**src/rtl/mem_stage_ctrl.sv**
```systemverilog
// ---------------------------------------------------------------------------
// mem_stage_ctrl
//
// Consumer side of the EX/MEM pipeline register. Resolves the branch select
// for IF, runs each load/store as a req/ack transaction on the data memory
// port, stalls the upstream pipeline while an access is in flight, and drives
// the registered MEM/WB outputs.
//
// Ports
//   CLK, RST_N                 clock (posedge), asynchronous active-low reset
//   RegWrite, MemtoReg,
//   MemWrite, Branch, zero     EX/MEM control bits (MemtoReg=1 load,
//                              MemWrite=1 store)
//   ALUOut, WriteData,
//   WriteReg, PCBranch         EX/MEM data: address/result, store data,
//                              destination register, branch target
//   PCSrc, PCBranchOut         take-branch select and branch target to IF
//   stall                      hold PC, IF/ID, ID/EX, EX/MEM
//   dmem_req/we/addr/wdata     registered data-memory request
//   dmem_rdata, dmem_ack       read data, one-cycle completion pulse
//   mem_err                    one-cycle pulse: misaligned access or timeout
//   wb_*                       MEM/WB register outputs
//
// Timing
//   Non-memory op       : 1 cycle, no stall.
//   Misaligned memop    : 1 cycle, no request, squashed write-back + mem_err.
//   Aligned memop       : IDLE (stall) -> REQ x N (stall) -> RESP (no stall);
//                         write-back lands on the RESP edge.
//   Every stalled edge writes a bubble into MEM/WB (RegWrite=MemtoReg=0).
// ---------------------------------------------------------------------------
module mem_stage_ctrl #(
  parameter int TIMEOUT = 16
) (
  input  logic        CLK,
  input  logic        RST_N,
  input  logic        RegWrite,
  input  logic        MemtoReg,
  input  logic        MemWrite,
  input  logic        Branch,
  input  logic        zero,
  input  logic [31:0] ALUOut,
  input  logic [31:0] WriteData,
  input  logic [4:0]  WriteReg,
  input  logic [31:0] PCBranch,
  output logic        PCSrc,
  output logic [31:0] PCBranchOut,
  output logic        stall,
  output logic        dmem_req,
  output logic        dmem_we,
  output logic [31:0] dmem_addr,
  output logic [31:0] dmem_wdata,
  input  logic [31:0] dmem_rdata,
  input  logic        dmem_ack,
  output logic        mem_err,
  output logic        wb_RegWrite,
  output logic        wb_MemtoReg,
  output logic [31:0] wb_ReadData,
  output logic [31:0] wb_ALUOut,
  output logic [4:0]  wb_WriteReg
);

  // Counter only has to reach TIMEOUT-1; keep at least one bit for TIMEOUT=1.
  localparam int              CNT_W    = (TIMEOUT > 1) ? $clog2(TIMEOUT) : 1;
  localparam logic [CNT_W-1:0] CNT_LAST = CNT_W'(TIMEOUT - 1);

  typedef enum logic [1:0] {
    IDLE = 2'd0,
    REQ  = 2'd1,
    RESP = 2'd2
  } state_t;

  state_t            state_reg, state_next;
  logic [CNT_W-1:0]  cnt_reg, cnt_next;
  logic              abort_reg, abort_next;
  logic [31:0]       rdata_reg, rdata_next;

  // Control fields of the instruction owning the access, captured at launch
  // so the write-back does not depend on upstream holding EX/MEM into RESP.
  logic              hold_regwrite_reg, hold_regwrite_next;
  logic              hold_memtoreg_reg, hold_memtoreg_next;
  logic [4:0]        hold_writereg_reg, hold_writereg_next;

  logic              req_reg, req_next;
  logic              we_reg, we_next;
  logic [31:0]       addr_reg, addr_next;
  logic [31:0]       wdata_reg, wdata_next;
  logic              err_reg, err_next;

  logic              wb_regwrite_reg, wb_regwrite_next;
  logic              wb_memtoreg_reg, wb_memtoreg_next;
  logic [31:0]       wb_readdata_reg, wb_readdata_next;
  logic [31:0]       wb_aluout_reg, wb_aluout_next;
  logic [4:0]        wb_writereg_reg, wb_writereg_next;

  logic              memop;
  logic              misal;

  assign memop = MemtoReg | MemWrite;
  assign misal = memop & (ALUOut[1:0] != 2'b00);

  // -------------------------------------------------------------------------
  // State register
  // -------------------------------------------------------------------------
  always_ff @(posedge CLK or negedge RST_N) begin
    if (!RST_N) begin
      state_reg         <= IDLE;
      cnt_reg           <= '0;
      abort_reg         <= 1'b0;
      rdata_reg         <= '0;
      hold_regwrite_reg <= 1'b0;
      hold_memtoreg_reg <= 1'b0;
      hold_writereg_reg <= '0;
      req_reg           <= 1'b0;
      we_reg            <= 1'b0;
      addr_reg          <= '0;
      wdata_reg         <= '0;
      err_reg           <= 1'b0;
      wb_regwrite_reg   <= 1'b0;
      wb_memtoreg_reg   <= 1'b0;
      wb_readdata_reg   <= '0;
      wb_aluout_reg     <= '0;
      wb_writereg_reg   <= '0;
    end else begin
      state_reg         <= state_next;
      cnt_reg           <= cnt_next;
      abort_reg         <= abort_next;
      rdata_reg         <= rdata_next;
      hold_regwrite_reg <= hold_regwrite_next;
      hold_memtoreg_reg <= hold_memtoreg_next;
      hold_writereg_reg <= hold_writereg_next;
      req_reg           <= req_next;
      we_reg            <= we_next;
      addr_reg          <= addr_next;
      wdata_reg         <= wdata_next;
      err_reg           <= err_next;
      wb_regwrite_reg   <= wb_regwrite_next;
      wb_memtoreg_reg   <= wb_memtoreg_next;
      wb_readdata_reg   <= wb_readdata_next;
      wb_aluout_reg     <= wb_aluout_next;
      wb_writereg_reg   <= wb_writereg_next;
    end
  end

  // -------------------------------------------------------------------------
  // Next-state and combinational outputs
  // -------------------------------------------------------------------------
  always_comb begin
    state_next         = state_reg;
    cnt_next           = cnt_reg;
    abort_next         = abort_reg;
    rdata_next         = rdata_reg;
    hold_regwrite_next = hold_regwrite_reg;
    hold_memtoreg_next = hold_memtoreg_reg;
    hold_writereg_next = hold_writereg_reg;
    req_next           = req_reg;
    we_next            = we_reg;
    addr_next          = addr_reg;
    wdata_next         = wdata_reg;
    err_next           = 1'b0;
    // Bubble by default: any edge that does not retire an instruction writes
    // RegWrite=MemtoReg=0 and leaves the data fields where they were.
    wb_regwrite_next   = 1'b0;
    wb_memtoreg_next   = 1'b0;
    wb_readdata_next   = wb_readdata_reg;
    wb_aluout_next     = wb_aluout_reg;
    wb_writereg_next   = wb_writereg_reg;
    stall              = 1'b0;
    PCSrc              = 1'b0;

    case (state_reg)
      IDLE: begin
        if (memop && !misal) begin
          // Launch the access; EX/MEM is frozen from this cycle on.
          stall              = 1'b1;
          state_next         = REQ;
          req_next           = 1'b1;
          we_next            = MemWrite;
          addr_next          = ALUOut;
          wdata_next         = WriteData;
          cnt_next           = '0;
          abort_next         = 1'b0;
          rdata_next         = '0;
          hold_regwrite_next = RegWrite;
          hold_memtoreg_next = MemtoReg;
          hold_writereg_next = WriteReg;
        end else begin
          // Plain op or misaligned memop retires this edge. A misaligned
          // access never reaches memory and its register write is squashed.
          wb_regwrite_next = RegWrite & ~misal;
          wb_memtoreg_next = MemtoReg;
          wb_readdata_next = '0;
          wb_aluout_next   = ALUOut;
          wb_writereg_next = WriteReg;
          err_next         = misal;
          // A memop that also claims Branch never redirects the PC.
          PCSrc            = Branch & zero & ~memop;
        end
      end

      REQ: begin
        stall = 1'b1;
        if (dmem_ack) begin
          rdata_next = we_reg ? 32'd0 : dmem_rdata;
          req_next   = 1'b0;
          state_next = RESP;
        end else if (cnt_reg == CNT_LAST) begin
          // TIMEOUT request cycles without an ack: give up on this access.
          req_next   = 1'b0;
          abort_next = 1'b1;
          state_next = RESP;
        end else begin
          cnt_next = cnt_reg + 1'b1;
        end
      end

      RESP: begin
        // Release the stall; the owning instruction retires on this edge.
        wb_regwrite_next = hold_regwrite_reg & ~abort_reg;
        wb_memtoreg_next = hold_memtoreg_reg;
        wb_readdata_next = rdata_reg;
        wb_aluout_next   = addr_reg;
        wb_writereg_next = hold_writereg_reg;
        err_next         = abort_reg;
        state_next       = IDLE;
      end

      default: begin
        state_next = IDLE;
      end
    endcase
  end

  // -------------------------------------------------------------------------
  // Output wiring
  // -------------------------------------------------------------------------
  assign PCBranchOut = PCBranch;
  assign dmem_req    = req_reg;
  assign dmem_we     = we_reg;
  assign dmem_addr   = addr_reg;
  assign dmem_wdata  = wdata_reg;
  assign mem_err     = err_reg;
  assign wb_RegWrite = wb_regwrite_reg;
  assign wb_MemtoReg = wb_memtoreg_reg;
  assign wb_ReadData = wb_readdata_reg;
  assign wb_ALUOut   = wb_aluout_reg;
  assign wb_WriteReg = wb_writereg_reg;

endmodule

```
**config.mk**
```make
export PLATFORM = ihp-sg13g2
export DESIGN_NAME = mem_stage_ctrl
export DESIGN_NICKNAME = d
export VERILOG_FILES = /design/src/rtl/mem_stage_ctrl.sv
export SDC_FILE = /design/constraint.sdc
export NUM_CORES = 1
export LEC_CHECK = 0
export BUFFER_PORTS_ARGS = -buffer_cell sg13g2_buf_2
export CAP_MARGIN = 20
export CELL_PAD_IN_SITES_DETAIL_PLACEMENT = 0
export CELL_PAD_IN_SITES_GLOBAL_PLACEMENT = 1
export CORE_ASPECT_RATIO = 1.25
export CORE_MARGIN = 22
export CORE_UTILIZATION = 30
export CTS_BUF_LIST = sg13g2_buf_2 sg13g2_buf_4 sg13g2_buf_8
export DETAILED_ROUTE_END_ITERATION = 12
export HOLD_SLACK_MARGIN = 0.12
export PLACE_DENSITY_LB_ADDON = 0.1
export SETUP_SLACK_MARGIN = 0.05
export SYNTH_ARGS = -nofsm -noshare
export SYNTH_HDL_FRONTEND = slang
export SYNTH_SLANG_ARGS = --single-unit
```
**constraint.sdc**
```tcl
create_clock -name CLK -period 1 [get_ports CLK]
set_input_delay 0.2 -clock CLK [delete_from_list [all_inputs] [get_ports CLK]]
set_output_delay 0.2 -clock CLK [all_outputs]
set_load 0.005 [all_outputs]
```
**ihp-sg13g2_excerpts/config.mk**
```make
# From ihp-sg13g2/config.mk (excerpt)
# A value set with ?= is a default, which the design's own settings replace.
export DONT_USE_CELLS += \
sg13g2_lgcp_1 \
sg13g2_sighold \
sg13g2_slgcp_1 \
sg13g2_dfrbp_2
export MIN_ROUTING_LAYER    ?= Metal2
export MAX_ROUTING_LAYER    ?= Metal5
```
**ihp-sg13g2_excerpts/tech.lef**
```lef
# From ihp-sg13g2/lef/sg13g2_tech.lef (excerpt)
LAYER Metal1
  TYPE ROUTING ;
  DIRECTION HORIZONTAL ;
  PITCH 0.42 ;
  WIDTH 0.16 ;
END Metal1
LAYER Metal2
  TYPE ROUTING ;
  DIRECTION VERTICAL ;
  PITCH 0.48 ;
  WIDTH 0.20 ;
END Metal2
LAYER Metal3
  TYPE ROUTING ;
  DIRECTION HORIZONTAL ;
  PITCH 0.42 ;
  WIDTH 0.20 ;
END Metal3
LAYER Metal4
  TYPE ROUTING ;
  DIRECTION VERTICAL ;
  PITCH 0.48 ;
  WIDTH 0.20 ;
END Metal4
LAYER Metal5
  TYPE ROUTING ;
  DIRECTION HORIZONTAL ;
  PITCH 0.42 ;
  WIDTH 0.20 ;
END Metal5
# From ihp-sg13g2/lef/sg13g2_stdcell.lef (excerpt)
SITE CoreSite
  CLASS CORE ;
  SIZE 0.48 BY 3.78 ;
END CoreSite
```
**ihp-sg13g2_excerpts/setRC.tcl**
```tcl
# From ihp-sg13g2/setRC.tcl (excerpt)
# kohm/um and pF/um, for estimates until the routed wires are extracted.
set_layer_rc -layer Metal2 -resistance 2.53519E-03 -capacitance 1.69121E-04
set_layer_rc -layer Metal3 -resistance 1.54329E-03 -capacitance 1.82832E-04
set_layer_rc -layer Metal4 -resistance 6.31424E-04 -capacitance 1.66454E-04
set_layer_rc -layer Metal5 -resistance 6.84051E-04 -capacitance 8.57431E-05
set_wire_rc -signal -resistance 2.07259E-03 -capacitance 1.73072E-04
set_wire_rc -clock -resistance 2.48603E-03 -capacitance 1.44812E-04
```
**ihp-sg13g2_excerpts/cells.lib**
```liberty
/* Excerpt of the cell library that the flow read, with its values unchanged. Cells: for some kinds
   of gate, the type with the most instances after synthesis (run 1). It also covers part of the
   worst setup path after synthesis (run 1). Delay tables are given for some arcs of that path, cut
   to the rows and columns near its slews and loads. Where several tables fit an arc's edges, the
   slowest sets its delay; tables that set no delay on this path are left out. Further tables are
   examples, with their first few index points only. Everything else is left out. */
/* ihp-sg13g2/lib/sg13g2_stdcell_typ_1p20V_25C.lib */
library (sg13g2_stdcell_typ_1p20V_25C) {
  delay_model : table_lookup;
  capacitive_load_unit (1,pf);
  leakage_power_unit : "1pW";
  time_unit : "1ns";
  voltage_unit : "1V";
  input_threshold_pct_fall : 50;
  input_threshold_pct_rise : 50;
  nom_temperature : 25;
  nom_voltage : 1.2;
  output_threshold_pct_fall : 50;
  output_threshold_pct_rise : 50;
  slew_lower_threshold_pct_fall : 20;
  slew_lower_threshold_pct_rise : 20;
  slew_upper_threshold_pct_fall : 80;
  slew_upper_threshold_pct_rise : 80;
  operating_conditions (sg13g2_stdcell_typ_1p20V_25C) {
    process : 1;
    temperature : 25;
    voltage : 1.2;
  }
  power_lut_template (POWER_7x7ds1) {
    variable_1 : input_transition_time;
    variable_2 : total_output_net_capacitance;
  }
  lu_table_template (TIMING_DELAY_7x7ds1) {
    variable_1 : input_net_transition;
    variable_2 : total_output_net_capacitance;
  }
  power_lut_template (passive_POWER_7x1ds1) {
    variable_1 : input_transition_time;
  }
  cell (sg13g2_and2_2) {
    area : 10.8864;
    pin (X) {
      direction : "output";
      function : "(A*B)";
      max_capacitance : 0.6;
      timing () {
        related_pin : "B";
        timing_sense : positive_unate;
        timing_type : combinational;
        cell_rise (TIMING_DELAY_7x7ds1) {
          index_1 ("0.0966, 0.174");
          index_2 ("0.001, 0.0468");
          values ( \
            "0.119986, 0.198528", \
            "0.144608, 0.224905" \
          );
        }
      }
    }
    pin (A) {
      direction : "input";
      capacitance : 0.00253864;
      rise_capacitance : 0.00254264;
      fall_capacitance : 0.00253463;
    }
    pin (B) {
      direction : "input";
      capacitance : 0.00255322;
      rise_capacitance : 0.00261141;
      fall_capacitance : 0.00249503;
    }
  }
  cell (sg13g2_buf_1) {
    area : 7.2576;
    cell_leakage_power : 110.317;
    pin (X) {
      direction : "output";
      function : "A";
      max_capacitance : 0.3;
    }
    pin (A) {
      direction : "input";
      capacitance : 0.00226339;
      rise_capacitance : 0.00229273;
      fall_capacitance : 0.00223405;
    }
  }
  cell (sg13g2_buf_8) {
    area : 23.5872;
    pin (X) {
      direction : "output";
      function : "A";
      max_capacitance : 2.4;
      timing () {
        related_pin : "A";
        timing_sense : positive_unate;
        timing_type : combinational;
        cell_rise (TIMING_DELAY_7x7ds1) {
          index_1 ("0.0186, 0.0966");
          index_2 ("0.001, 0.1872");
          values ( \
            "0.0558704, 0.128711", \
            "0.0936785, 0.167695" \
          );
        }
      }
    }
    pin (A) {
      direction : "input";
      capacitance : 0.00856578;
      rise_capacitance : 0.00870885;
      fall_capacitance : 0.00842272;
    }
  }
  cell (sg13g2_dfrbpq_1) {
    area : 48.9888;
    cell_leakage_power : 510.516;
    pin (Q) {
      direction : "output";
      function : "IQ";
      max_capacitance : 0.3;
    }
    pin (CLK) {
      direction : "input";
      capacitance : 0.00276968;
      rise_capacitance : 0.00296935;
      fall_capacitance : 0.00253673;
      internal_power () {
        rise_power (passive_POWER_7x1ds1) {
          index_1 ("0.0186, 0.0966");
          values ( \
            "0.0110468, 0.0106605" \
          );
        }
      }
    }
    pin (D) {
      direction : "input";
      capacitance : 0.00141962;
      rise_capacitance : 0.00140953;
      fall_capacitance : 0.00142972;
    }
    pin (RESET_B) {
      direction : "input";
      capacitance : 0.00508666;
      rise_capacitance : 0.00509659;
      fall_capacitance : 0.00507838;
    }
    ff (IQ,IQN) {
      clear : "RESET_B'";
      clocked_on : "CLK";
      next_state : "D";
    }
  }
  cell (sg13g2_mux2_1) {
    area : 18.144;
    cell_leakage_power : 246.339;
    pin (X) {
      direction : "output";
      function : "(!S*A0)+(S*A1)";
      max_capacitance : 0.3;
      timing () {
        related_pin : "S";
        timing_sense : negative_unate;
        timing_type : combinational;
        when : "(A0 * !A1)";
        cell_fall (TIMING_DELAY_7x7ds1) {
          index_1 ("0.0186, 0.0966, 0.174");
          index_2 ("0.001, 0.0234");
          values ( \
            "0.138607, 0.204684", \
            "0.171992, 0.237997", \
            "0.193266, 0.259153" \
          );
        }
      }
      internal_power () {
        related_pin : "S";
        rise_power (POWER_7x7ds1) {
          index_1 ("0.0186, 0.0966, 0.174");
          index_2 ("0.001, 0.0234");
          values ( \
            "0.00907677, 0.00945737", \
            "0.00898543, 0.00934673", \
            "0.00895423, 0.00924473" \
          );
        }
      }
    }
    pin (A0) {
      direction : "input";
      capacitance : 0.00278055;
      rise_capacitance : 0.00282301;
      fall_capacitance : 0.00273808;
    }
    pin (A1) {
      direction : "input";
      capacitance : 0.00288461;
      rise_capacitance : 0.0029269;
      fall_capacitance : 0.00284232;
    }
    pin (S) {
      direction : "input";
      capacitance : 0.00505031;
      rise_capacitance : 0.00509659;
      fall_capacitance : 0.00500403;
    }
  }
  cell (sg13g2_nor3_2) {
    area : 16.3296;
    pin (Y) {
      direction : "output";
      function : "!(A+B+C)";
      max_capacitance : 0.6;
      timing () {
        related_pin : "C";
        timing_sense : negative_unate;
        timing_type : combinational;
        cell_rise (TIMING_DELAY_7x7ds1) {
          index_1 ("0.0186, 0.0966");
          index_2 ("0.001, 0.0468, 0.078");
          values ( \
            "0.0462979, 0.253526, 0.390759", \
            "0.0695274, 0.282839, 0.420789" \
          );
        }
      }
    }
    pin (A) {
      direction : "input";
      capacitance : 0.00575969;
      rise_capacitance : 0.00569391;
      fall_capacitance : 0.00582547;
    }
    pin (B) {
      direction : "input";
      capacitance : 0.0057518;
      rise_capacitance : 0.00575015;
      fall_capacitance : 0.00575344;
    }
    pin (C) {
      direction : "input";
      capacitance : 0.00557185;
      rise_capacitance : 0.00574315;
      fall_capacitance : 0.00540054;
    }
  }
  cell (sg13g2_o21ai_1) {
    area : 9.072;
    cell_leakage_power : 126.64;
    pin (Y) {
      direction : "output";
      function : "!((A1+A2)*B1)";
      max_capacitance : 0.3;
    }
    pin (A1) {
      direction : "input";
      capacitance : 0.00337155;
      rise_capacitance : 0.00346418;
      fall_capacitance : 0.00327892;
    }
    pin (A2) {
      direction : "input";
      capacitance : 0.0033406;
      rise_capacitance : 0.00352754;
      fall_capacitance : 0.00315366;
    }
    pin (B1) {
      direction : "input";
      capacitance : 0.00320963;
      rise_capacitance : 0.00329962;
      fall_capacitance : 0.00311964;
    }
  }
  cell (sg13g2_or2_2) {
    area : 10.8864;
    pin (X) {
      direction : "output";
      function : "(A+B)";
      max_capacitance : 0.6;
      timing () {
        related_pin : "A";
        timing_sense : positive_unate;
        timing_type : combinational;
        cell_fall (TIMING_DELAY_7x7ds1) {
          index_1 ("0.0186, 0.0966, 0.174");
          index_2 ("0.001, 0.0468, 0.078");
          values ( \
            "0.120569, 0.199018, 0.236608", \
            "0.151225, 0.230196, 0.268125", \
            "0.174911, 0.254961, 0.293035" \
          );
        }
      }
    }
    pin (A) {
      direction : "input";
      capacitance : 0.00245609;
      rise_capacitance : 0.00244437;
      fall_capacitance : 0.00246782;
    }
    pin (B) {
      direction : "input";
      capacitance : 0.00228363;
      rise_capacitance : 0.00233603;
      fall_capacitance : 0.00223122;
    }
  }
}
```
After elaboration in Yosys (flattened, before gate mapping) --
Index checks and enable logic that the tools add are counted.
Word-level totals: bits in registers 184, bits of input ports 141, logic and storage cells 86, output and inout bits 172
Operators by class: muxes and demuxes 36, bitwise operators 9, equal/unequal tests 10, reductions and logical operators 13, add/sub/neg operators 1
Operators with widths (number):
- $pmux W32 S2 | 3
- $mux W32 | 5
- $mux W1 | 12
- $mux W4 | 3
- $ne A2 B2 Y1 const B | 6
- $pmux W1 S2 | 6
- $pmux W5 S2 | 1
- $pmux W4 S2 | 1
- $reduce_and A4 Y1 | 2
- $mux W2 | 3
- $reduce_and A2 Y1 | 3
- $reduce_and A3 Y1 | 2
- $reduce_bool A2 Y1 | 3
- $and A1 B1 Y1 | 5
- $mux W5 | 1
- $add A4 B1 Y4 const B | 1
- $eq A4 B4 Y1 const B | 1
- $pmux W2 S2 | 1
- $ne A3 B3 Y1 const B | 1
- $not A1 Y1 | 3
- $eq A2 B1 Y1 const B | 1
- $eq A2 B2 Y1 const B | 1
- $logic_not A2 Y1 | 1
- $logic_and A1 B1 Y1 | 1
- other kinds (2) | 2

Longest topological paths before layout --
Gate-level depths: netlist (run 1).
depth after elaboration 6, depth in mapped cells 7, mapped depth without buffers 4

Worst setup path before layout (run 1) --
Ideal clock, no wire load.
path type input-to-reg, from input ALUOut[1], to register addr_reg[10], in the netlist dmem_addr[10], data required time 878 ps, stages on the path 7, path slack -64 ps, arrival 942 ps, setup time 122 ps, buffers on the path 3, cells stage by stage or2_2 nor3_2 and2_2 buf_8 buf_16 buf_16 mux2_1
On the way: cells in the longest elaborated chain, start to end 5
RTL lines:
- start, declared | RTL line 41 | input logic [31:0] ALUOut,
- $reduce_bool A2 Y1 | RTL line 99 | assign misal = memop & (ALUOut[1:0] != 2'b00);
- $and A1 B1 Y1 | RTL line 99
- $logic_not A1 Y1 | RTL line 172 | if (memop && !misal) begin
- $logic_and A1 B1 Y1 | RTL line 172
- $reduce_and A2 Y1 (no source line)
- end signal, assigned | RTL line 133 | addr_reg <= addr_next;
- end, declared | RTL line 85 | logic [31:0] addr_reg, addr_next;
Every way passes these cells. A chain may end at the register's enable or synchronous reset.

Worst setup path in the final report (run 1) --
from register state_reg[0], to register wb_writereg_reg[0], in the netlist wb_WriteReg[0]
On the way: cells in the longest elaborated chain, start to end 3, elaborated cells between the ends (all ways) 6, those cells by class eq/ne (2); mux (1); reduce/logical (3)
RTL lines:
- start, declared | RTL line 72 | state_t state_reg, state_next;
- start signal, assigned | RTL line 124 | state_reg <= state_next;
- $eq A2 B2 Y1 or $logic_not A2 Y1 (tied branches) | RTL line 170 | case (state_reg)
- $reduce_bool A2 Y1 (no source line) or $ne A2 B2 Y1 (tied branches)
- $reduce_and A2 Y1 (no source line)
- end signal, assigned | RTL line 140 | wb_writereg_reg <= wb_writereg_next;
- end, declared | RTL line 93 | logic [4:0] wb_writereg_reg, wb_writereg_next;
Parallel ways exist; a longest one is shown, timed or not.

Cells and area after synthesis (run 1), for the excerpt's cell types --
Cells by type:
- dfrbpq_1 | number 184, total area 9013.9 µm²
- mux2_1 | number 168, total area 3048.2 µm²
- o21ai_1 | number 40, total area 362.9 µm²
- buf_1 | number 38, total area 275.8 µm²
- buf_8 | number 11, total area 259.5 µm²
- nor3_2 | number 1, total area 16.3 µm²
- and2_2 | number 1, total area 10.9 µm²
- or2_2 | number 1, total area 10.9 µm²
- other types (18) | number 167, total area 1591.1 µm²
- all cells | number 611, total area 14589.4 µm²

Cell delays on the worst setup path before layout (run 1) --
Ideal clock, no wire load.
Launch: path type input-to-reg, input arrival 0.2000 ns
Arcs:
- or2_2 | pins A to X, edge in and out fall to fall, input slew 0.0000 ns, load capacitance 0.0137 pF, arc delay 0.1350 ns
- nor3_2 | pins C to Y, edge in and out fall to rise, input slew 0.0489 ns, load capacitance 0.0091 pF, arc delay 0.0925 ns
- and2_2 | pins B to X, edge in and out rise to rise, input slew 0.0969 ns, load capacitance 0.0087 pF, arc delay 0.1333 ns
- buf_8 | pins A to X, edge in and out rise to rise, input slew 0.0381 ns, load capacitance 0.0435 pF, arc delay 0.0820 ns
- buf_16 | pins A to X, edge in and out rise to rise, input slew 0.0357 ns, load capacitance 0.0876 pF, arc delay 0.0814 ns
- buf_16 | pins A to X, edge in and out rise to rise, input slew 0.0362 ns, load capacitance 0.0510 pF, arc delay 0.0744 ns
- mux2_1 | pins S to X, edge in and out rise to fall, input slew 0.0274 ns, load capacitance 0.0014 pF, arc delay 0.1436 ns
End of the path: arrival 0.9423 ns, data required time 0.8782 ns, path slack -0.0641 ns

==> key figures, run 1 <==
Outcome
  • Status: finished, violations left
  • Failing checks: fanout limit, setup timing

Die
  • Core ar.: 48400 sq um
  • Rows: 65
  • Initial Util: 0.302
  • Die area: 70100 sq um
  • N_taps: 0
  • Die Span Y: 291 um
  • DIE WIDTH: 241 um
  • Number of I/O pins: 313

Global route
  • Initial antenna violation count: 0
  • Global Route Metal3 Usage: 0.113
  • Number of global-route vias before repair: 6792
  • Largest net degree at the start of global routing: 17
  • GR Overflow Total: 0
  • GRT Metal4 Usage: 0.00167
  • GRT busiest layer: Metal2
  • Metal2 usage in global routing: 0.154
  • GR Util All Layers: 0.0663
  • First-pass GRT wire length: 51800 um

Timing
  • Final WS setup: -0.137 ns
  • Period utilization: 1.14
  • Setup TNS Final: -9.53 ns
  • Max_slew headroom: 0.918
  • Slew Limit Fails: 0
  • Max-fanout violation count: 1
  • Least-Margin Pin Slew: 0.207 ns
  • Crit path time final: 1.14 ns
  • RSZ-0062 raised after global routing: yes
  • Clock skew: 0.00445 ns
  • Achievable frequency: 0.880 GHz
  • Final setup viols: 161
  • Final hold vios: 0

Yosys
  • Register area share after synthesis: 0.618
  • Syn Area/Cell: 23.9 sq um
  • Synth Net Count: 752
  • Top cells by area, synth: dfrbpq_1 62%, mux2_1 21%, o21ai_1 2.5%
  • Top cell type's share of synthesized area: 0.618
  • Post-synthesis cell type count: 26
  • Synthesis Warnings: 1
  • Synth area leader: dfrbpq_1
  • FF+latch count, synth: 184
  • Post-Synthesis Cells: 611
  • Netlist Area Pre-Place: 14600 sq um
  • Main flop type after synthesis: dfrbpq_1

Clock tree
  • CTS buffer count: 49
  • CTS tree: built
  • CTS Buffer Depth: 3
  • H-tree depth: 5
  • Clock latency on the worst-skew pair: 0.31 ns
  • Root Buffer: buf_8
  • Clk slew on worst S/H paths: 0.03 ns
  • Clk sink count: 184

Critical path
  • R2r startpoint: state_reg[0]
  • Crit path max fanout: 7
  • CP startpoint kind: flip-flop
  • Worst EP arrival: 1.32 ns
  • Register-to-register setup slack: -0.14 ns
  • Max stage delay on crit path: 0.19 ns
  • Highest-delay cell along the critical path: dfrbpq_2
  • RR Endpoint: wb_WriteReg[0]
  • CP Capture Type: flip-flop
  • CP bufs+invs: 5
  • Required time of the critical path: 1.19 ns
  • CP top delay family: buffers and inverters
  • R2R depth: 8
  • Crit path cell chain: buf_8 > buf_1 > buf_1 > nor2b_2 > buf_8 > buf_16 > mux2_1 > mux2_1
  • Setup CP Type: flip-flop to flip-flop

Route
  • Vias per cell: 5.43
  • Via count: 5842
  • Pre-Repair DR Iteration Count: 4
  • First-iteration detailed-routing DRC count: 180
  • Post-route ant nets: 0
  • DRC viols: 0
  • Total wire length: 35300 um
  • Wire length per cell: 32.8 um

Finish
  • Seq. cell area: 9020 sq um
  • Area of the multi-input gates: 4640 sq um
  • Commonest non-fill, non-tap cell in the layout: buf_2
  • Diode count: 0
  • Share of layout cells above drive strength 1: 0.427
  • Final Core Density: 0.448
  • Area grow syn2layout: 48.4%
  • Commonest non-fill, non-tap cells in the layout: 275 x buf_2, 182 x dfrbpq_1, 168 x mux2_1
  • Layout Nets: 1211
  • Filler Cell Count: 2784

Worst hold path
  • Hold Crit Depth: 3
  • Critical hold path startpoint: dmem_rdata[25]
  • Hold Crit Class: primary input to flip-flop
  • Worst Hold End: rdata_reg[25]

Placement
  • IO buf count: 248
  • HPWL after DPL: 27400 um
  • Final GP Congestion: 0.556

Pwr
  • Peak VDD IR: 0.0163 V
  • Leakage Power: 1880 nW
  • PD cells: 1350 nW/um^2

Run
  • Maxcap violations: 0
[kinds of logic (layout without fill, tap and decap cells)]
family          count (synthesis)  after routing  share of synthesized area
flops                         184            184                      0.618
mux                           176            176                      0.220
buf+inv                       105            570                     0.0739
simple gates                   97             97                     0.0575
compound gates                 49             49                     0.0310
[cell type report]
class | count | share of cell area
Sequential cell | 184 | 0.417
Inverter | 38 | 0.00981
Clock inverter | 8 | 0.00201
Timing Repair Buffer | 475 | 0.304
Multi-Input combinational cell | 322 | 0.214
Clock buffer | 49 | 0.0534
[worst reg2reg max path, stage delays in order, from the launching register on]
cell      delay [ns]
dfrbpq_2        0.19
buf_8           0.08
buf_1           0.07
buf_1           0.07
nor2b_2         0.10
buf_8           0.14
buf_16          0.11
mux2_1          0.16
mux2_1          0.12
[where the power goes]
part           switching [mW]  internal (mW)  total, mW
sequential               1.23           13.9       15.2
combinational            2.76           5.55       8.31
clock                    2.13           3.61       5.75
[timing repair]
item                       4_1_cts  5_1_grt
setup buffers                   35        4
resized for setup              120       25
hold endpoints to repair        72        3
hold buffers                    71        3
pin swaps                       11       10
setup endpoints to repair      178      178
[synthesized netlist by cell type (all sizes together) (2+ instances only)]
cell and instances:
dfrbpq 184, mux2 176, buf 67, o21ai 40, inv 38, and2 35
nand2 35, nor2 8, a21oi 5, nand3 5, a22oi 4, nor2b 4
nor3 4, nand4 2
[worst max path at each step]
stage	start	end	slack, ns	depth (start not counted)
finish	state_reg[0]	wb_WriteReg[0]	-0.14	8
global route	state_reg[0]	wb_WriteReg[4]	-0.20	8
CTS	state_reg[0]	stall	-0.16	6
detailed placement	ALUOut[1]	dmem_wdata[25]	-0.32	8
global placement	ALUOut[1]	dmem_wdata[25]	-0.29	8
floorplan	ALUOut[1]	dmem_addr[10]	-0.06	7
[through the flow]
stage                     cells  hold WS (ns)  area, sq um  worst slack (ns)  total power, mW
after floorplan             611         0.262        14700           -0.0625             18.4
after global placement      914         0.278        17600            -0.290             21.9
after detailed placement    915         0.278        17600            -0.316             22.0
after CTS                  1074         0.120        21500            -0.156             29.3
after global routing       1076         0.120        21600            -0.205             30.5
final                      1076         0.153        21600            -0.137             29.2
[per-layer routing]
metal,up-vias,wire (um)
Metal5,-,0
Metal1,3130,-
Metal3,72,16700
Metal2,2640,18200
Metal4,0,381
No activity file was read; power rests on OpenSTA's default activity.
==> inputs of run 2 (changes only) <==
Settings changed: CORE_MARGIN 22 to 18.
==> run 2 against run 1 <==
Effect of this change:
- the flow still finishes with violations (fanout limit, setup timing)
- count of clock-buffer cells in the layout unchanged
- setup slack better by 0.055 ns
- sequential cell count unchanged
- core utilization down 0.74 points
- cell count down 1.5%
- non-clock buffer count down 16
- largest cell class unchanged
==> key figures, run 2 (synthesis results as in run 1) <==
Critical path
  • R2r startpoint: state_reg[1]
  • CP bufs+invs: 5
  • CP Capture Type: flip-flop
  • CP top delay family: buffers and inverters
  • Crit path cell chain: buf_8 > nand2b_2 > buf_2 > nor2_2 > buf_8 > buf_16 > buf_16 > and2_1 > mux2_1
  • Critical path startpoint: state_reg[1]
  • Max stage delay on crit path: 0.21 ns
  • CP startpoint kind: flip-flop
  • Setup CP Type: flip-flop to flip-flop
  • Required time of the critical path: 1.19 ns
  • Worst EP arrival: 1.27 ns
  • Crit path max fanout: 8
  • Highest-delay cell along the critical path: dfrbpq_2

Timing
  • Setup TNS Final: -4.04 ns
  • RSZ-0062 raised after global routing: yes
  • Final hold vios: 0
  • Least-Margin Pin Slew: 0.221 ns
  • Max-fanout violation count: 1
  • Max_slew headroom: 0.912
  • Slew Limit Fails: 0
  • Clock skew: 0.00797 ns
  • Final setup viols: 92
  • Crit path time final: 1.08 ns
  • Achievable frequency: 0.924 GHz
  • Final WS setup: -0.0819 ns
  • Period utilization: 1.08

Global route
  • First-pass GRT wire length: 50100 um
  • GR Overflow Total: 0
  • Initial antenna violation count: 0
  • Number of global-route vias before repair: 6625
  • Largest net degree at the start of global routing: 17
  • GR Util All Layers: 0.0671

Placement
  • Placed cell area: 17600 sq um
  • Final GP Congestion: 0.550
  • HPWL after DPL: 26500 um
  • IO buf count: 248

Finish
  • Area grow syn2layout: 43.7%
  • Layout Nets: 1195
  • Share of layout cells above drive strength 1: 0.398
  • Commonest non-fill, non-tap cells in the layout: 275 x buf_2, 182 x dfrbpq_1, 168 x mux2_1
  • Design area: 21000 sq um
  • Final Core Density: 0.440
  • Diode count: 0
  • Filler Cell Count: 2743
  • Commonest non-fill, non-tap cell in the layout: buf_2

Clock tree
  • CTS tree: built
  • Clock latency on the worst-skew pair: 0.31 ns
  • Clk slew on worst S/H paths: 0.03 ns
  • Clk sink count: 184
  • Root Buffer: buf_8
  • CTS buffer count: 49
  • H-tree depth: 5
  • CTS Buffer Depth: 3

Die
  • Rows: 64
  • Die area: 65900 sq um
  • Initial Util: 0.306
  • Number of I/O pins: 313
  • Core ar.: 47600 sq um
  • N_taps: 0
  • Die Span Y: 283 um
  • DIE WIDTH: 233 um

Pwr
  • Peak VDD IR: 0.0234 V
  • Leakage Power: 1870 nW
  • Total power: 28.4 mW
  • PD cells: 1360 nW/um^2

Route
  • Wire length per cell: 31.9 um
  • Post-route ant nets: 0
  • Vias per cell: 5.44
  • Via count: 5768
  • First-iteration detailed-routing DRC count: 158
  • DRC viols: 0
  • Pre-Repair DR Iteration Count: 4
  • Total wire length: 33800 um

Worst hold path
  • Critical hold path startpoint: dmem_rdata[2]
  • Hold Crit Class: primary input to flip-flop

Outcome
  • Status: finished, violations left
  • Failing checks: fanout limit, setup timing

Run
  • Maxcap violations: 0
-- run 2: worst reg2reg max path: stages (launching register included) --
cell      delay [ns]
dfrbpq_2        0.21
buf_8           0.09
nand2b_2        0.11
buf_2           0.09
nor2_2          0.06
buf_8           0.10
buf_16          0.08
buf_16          0.06
and2_1          0.09
mux2_1          0.09
-- run 2: repair_timing --
item | in CTS | in global routing
endpoints found under the setup margin | 174 | 179
hold buffers | 73 | 0
pin swaps | 18 | 4
setup buffers | 19 | 7
hold endpoints to repair | 74 | 0
resized for setup | 67 | 24
-- run 2: per-layer routing --
metal	GRT usage	wire length (um)	up-vias
Metal1	-	-	3088
Metal2	0.152	17100	2656
Metal3	0.119	16600	24
Metal4	0.000197	62	0
Metal5	0	0	-
-- run 2: path summary, 6_finish.rpt --
kind / to / slack [ns] / cells after the start
min: rdata_reg[2] / 0.16 / 3
max: rdata_reg[22] / -0.08 / 9
max reg2reg: rdata_reg[22] / -0.08 / 9
max in group asynchronous: dmem_wdata[24] / 0.51 / 3
min in group asynchronous: dmem_wdata[20] / 0.18 / 2
min reg2reg: wb_ReadData[28] / 0.29 / 2
-- run 2: area by class of cell --
cell class	count	area [sq um]	area share
flip-flops and latches	184	9020	0.430
repair buffers	459	6000	0.286
multi-input cells	322	4540	0.217
clock buffers	49	1160	0.0551
inverters	38	207	0.00987
clock inverters	8	43.5	0.00208
-- run 2: power breakdown --
group,switching (mW),internal (mW)
combinational,2.54,4.94
clock,2.16,3.61
sequential,1.22,13.9
-- run 2: stage by stage --
step	cells	hold WS (ns)	setup slack, ns
final	1060	0.157	-0.0819
after global routing	1060	0.120	-0.150
after CTS	1055	0.120	-0.0949
after detailed placement	907	0.283	-0.550
after global placement	904	0.277	-0.243
after floorplan	611	0.262	-0.0625
==> inputs of run 3 (changes only) <==
Clock period 1 ns to 0.9 ns, I/O delays scaled along.
==> run 3 against run 2 <==
Effect of this change:
- total power is 14% higher
- critical endpoint is now stall
- sequential share of layout area is 1.6 points lower
- sequential power is 11% higher
- sequential cell count unchanged
- the run still ends with fanout limit, setup timing unresolved
==> key figures, run 3 (synthesis results as in run 1) <==
Critical path
  • R2R depth: 7
  • Required time of the critical path: 0.72 ns
  • Worst EP arrival: 0.92 ns
  • Setup CP Type: flip-flop to output pin
  • CP startpoint kind: flip-flop
  • CP Capture Type: output pin
  • Register-to-register setup slack: -0.19 ns
  • Crit path max fanout: 4
  • R2r startpoint: state_reg[0]
  • RR Endpoint: rdata_reg[9]

Finish
  • Commonest non-fill, non-tap cells in the layout: 263 x buf_2, 168 x mux2_1, 152 x dfrbpq_1
  • Diode count: 0
  • Design area: 21900 sq um
  • Filler Cell Count: 2662
  • Area of the multi-input gates: 4640 sq um
  • Seq. cell area: 9070 sq um
  • Non-filler instance count after layout: 1089
  • Area grow syn2layout: 50.1%
  • Layout Nets: 1224
  • Commonest non-fill, non-tap cell in the layout: buf_2
  • Share of layout cells above drive strength 1: 0.439

Global route
  • First-pass GRT wire length: 51300 um
  • Largest net degree at the start of global routing: 17
  • GR Overflow Total: 0
  • Number of global-route vias before repair: 6821
  • Initial antenna violation count: 0
  • GR Util All Layers: 0.0689

Die
  • DIE WIDTH: 233 um
  • Core ar.: 47600 sq um
  • Die Span Y: 283 um
  • Number of I/O pins: 313
  • Rows: 64
  • N_taps: 0
  • Die area: 65900 sq um
  • Initial Util: 0.306

Timing
  • Slew Limit Fails: 0
  • Achievable frequency: 0.906 GHz
  • Max_slew headroom: 0.906
  • Final hold vios: 0
  • Crit path time final: 1.10 ns
  • Final WS setup: -0.204 ns
  • Final setup viols: 169
  • RSZ-0062 raised after global routing: yes
  • Max-fanout violation count: 1
  • Clock skew: 0.00837 ns
  • Period utilization: 1.23
  • Least-Margin Pin Slew: 0.235 ns

Placement
  • IO buf count: 248
  • HPWL after DPL: 26700 um
  • Post-Place Cells: 908
  • Placed cell area: 17700 sq um
  • Final GP Congestion: 0.555

Route
  • Wire length per cell: 31.9 um
  • Pre-Repair DR Iteration Count: 4
  • Via count: 5885
  • Total wire length: 34700 um
  • First-iteration detailed-routing DRC count: 205
  • Vias per cell: 5.40
  • DRC viols: 0
  • Post-route ant nets: 0

Run
  • Maxcap violations: 0

Clock tree
  • CTS buffer count: 49
  • Clk sink count: 184
  • CTS tree: built
  • Clock latency on the worst-skew pair: 0.31 ns
  • H-tree depth: 5
  • CTS Buffer Depth: 3
  • Clk slew on worst S/H paths: 0.03 ns
  • Root Buffer: buf_8

Pwr
  • Peak VDD IR: 0.0208 V
  • Leakage Power: 1840 nW
  • PD cells: 1480 nW/um^2
  • Total power: 32.4 mW

Worst hold path
  • Critical hold path startpoint: dmem_rdata[29]
  • Hold Crit Depth: 3
  • Hold Crit Class: primary input to flip-flop
  • Worst Hold End: rdata_reg[29]

Outcome
  • Status: finished, violations left
  • Failing checks: fanout limit, setup timing
## run 3: metrics by stage
| stage | setup WS (ns) | setup TNS (ns) | util | hold slack, ns |
|---|---|---|---|---|
| 2_1_floorplan | -0.143 | -11.68 | - | 0.262 |
| 3_3_place_gp | -0.335 | -48.68 | 0.371 | 0.273 |
| 3_5_place_dp | -0.363 | -49.82 | 0.371 | 0.277 |
| 4_1_cts | -0.217 | -24.67 | 0.449 | 0.121 |
| 5_1_grt | -0.280 | -29.11 | 0.460 | 0.120 |
| 6_report | -0.204 | -17.77 | 0.460 | 0.148 |
## run 3: worst max-delay path by stage
stage | from | end | slack, ns | depth (start not counted)
after CTS | state_reg[0] | stall | -0.22 | 6
after floorplan | ALUOut[1] | dmem_addr[10] | -0.14 | 7
after global placement | ALUOut[1] | dmem_addr[5] | -0.33 | 7
after detailed placement | ALUOut[1] | dmem_wdata[28] | -0.36 | 7
after global routing | state_reg[0] | stall | -0.28 | 6
final | state_reg[0] | stall | -0.20 | 6
## run 3: worst max-delay path, cell delays in order (launching register included)
cell and delay, ns:
dfrbpq_2 0.20, buf_8 0.08, inv_4 0.02, buf_1 0.06, o21ai_1 0.04, nor2b_1 0.12, buf_2 0.09
## run 3: cell type report
type / instances / area share
flip-flops and latches: 184 / 0.414
multi-input cells: 322 / 0.212
repair buffers: 488 / 0.310
inverters: 38 / 0.00969
clock buffers: 49 / 0.0528
clock inverters: 8 / 0.00199
## run 3: timing repair
item	CTS	global route
hold endpoints to repair	94	1
setup buffers	22	14
endpoints found under the setup margin	181	212
pin swaps	12	11
gates resized for setup	97	66
hold buffers	93	1
## run 3: routing by layer
metal	up-vias	routed length [um]	global-route usage
Metal5	-	0	0
Metal4	0	273	0.000918
Metal3	53	16900	0.120
Metal2	2685	17500	0.157
Metal1	3147	-	-
## run 3: power breakdown
part	total [mW]	internal [mW]	switching (mW)
Sequential	16.9	15.6	1.32
Combinational	9.10	6.07	3.03
Clock	6.42	4.01	2.41
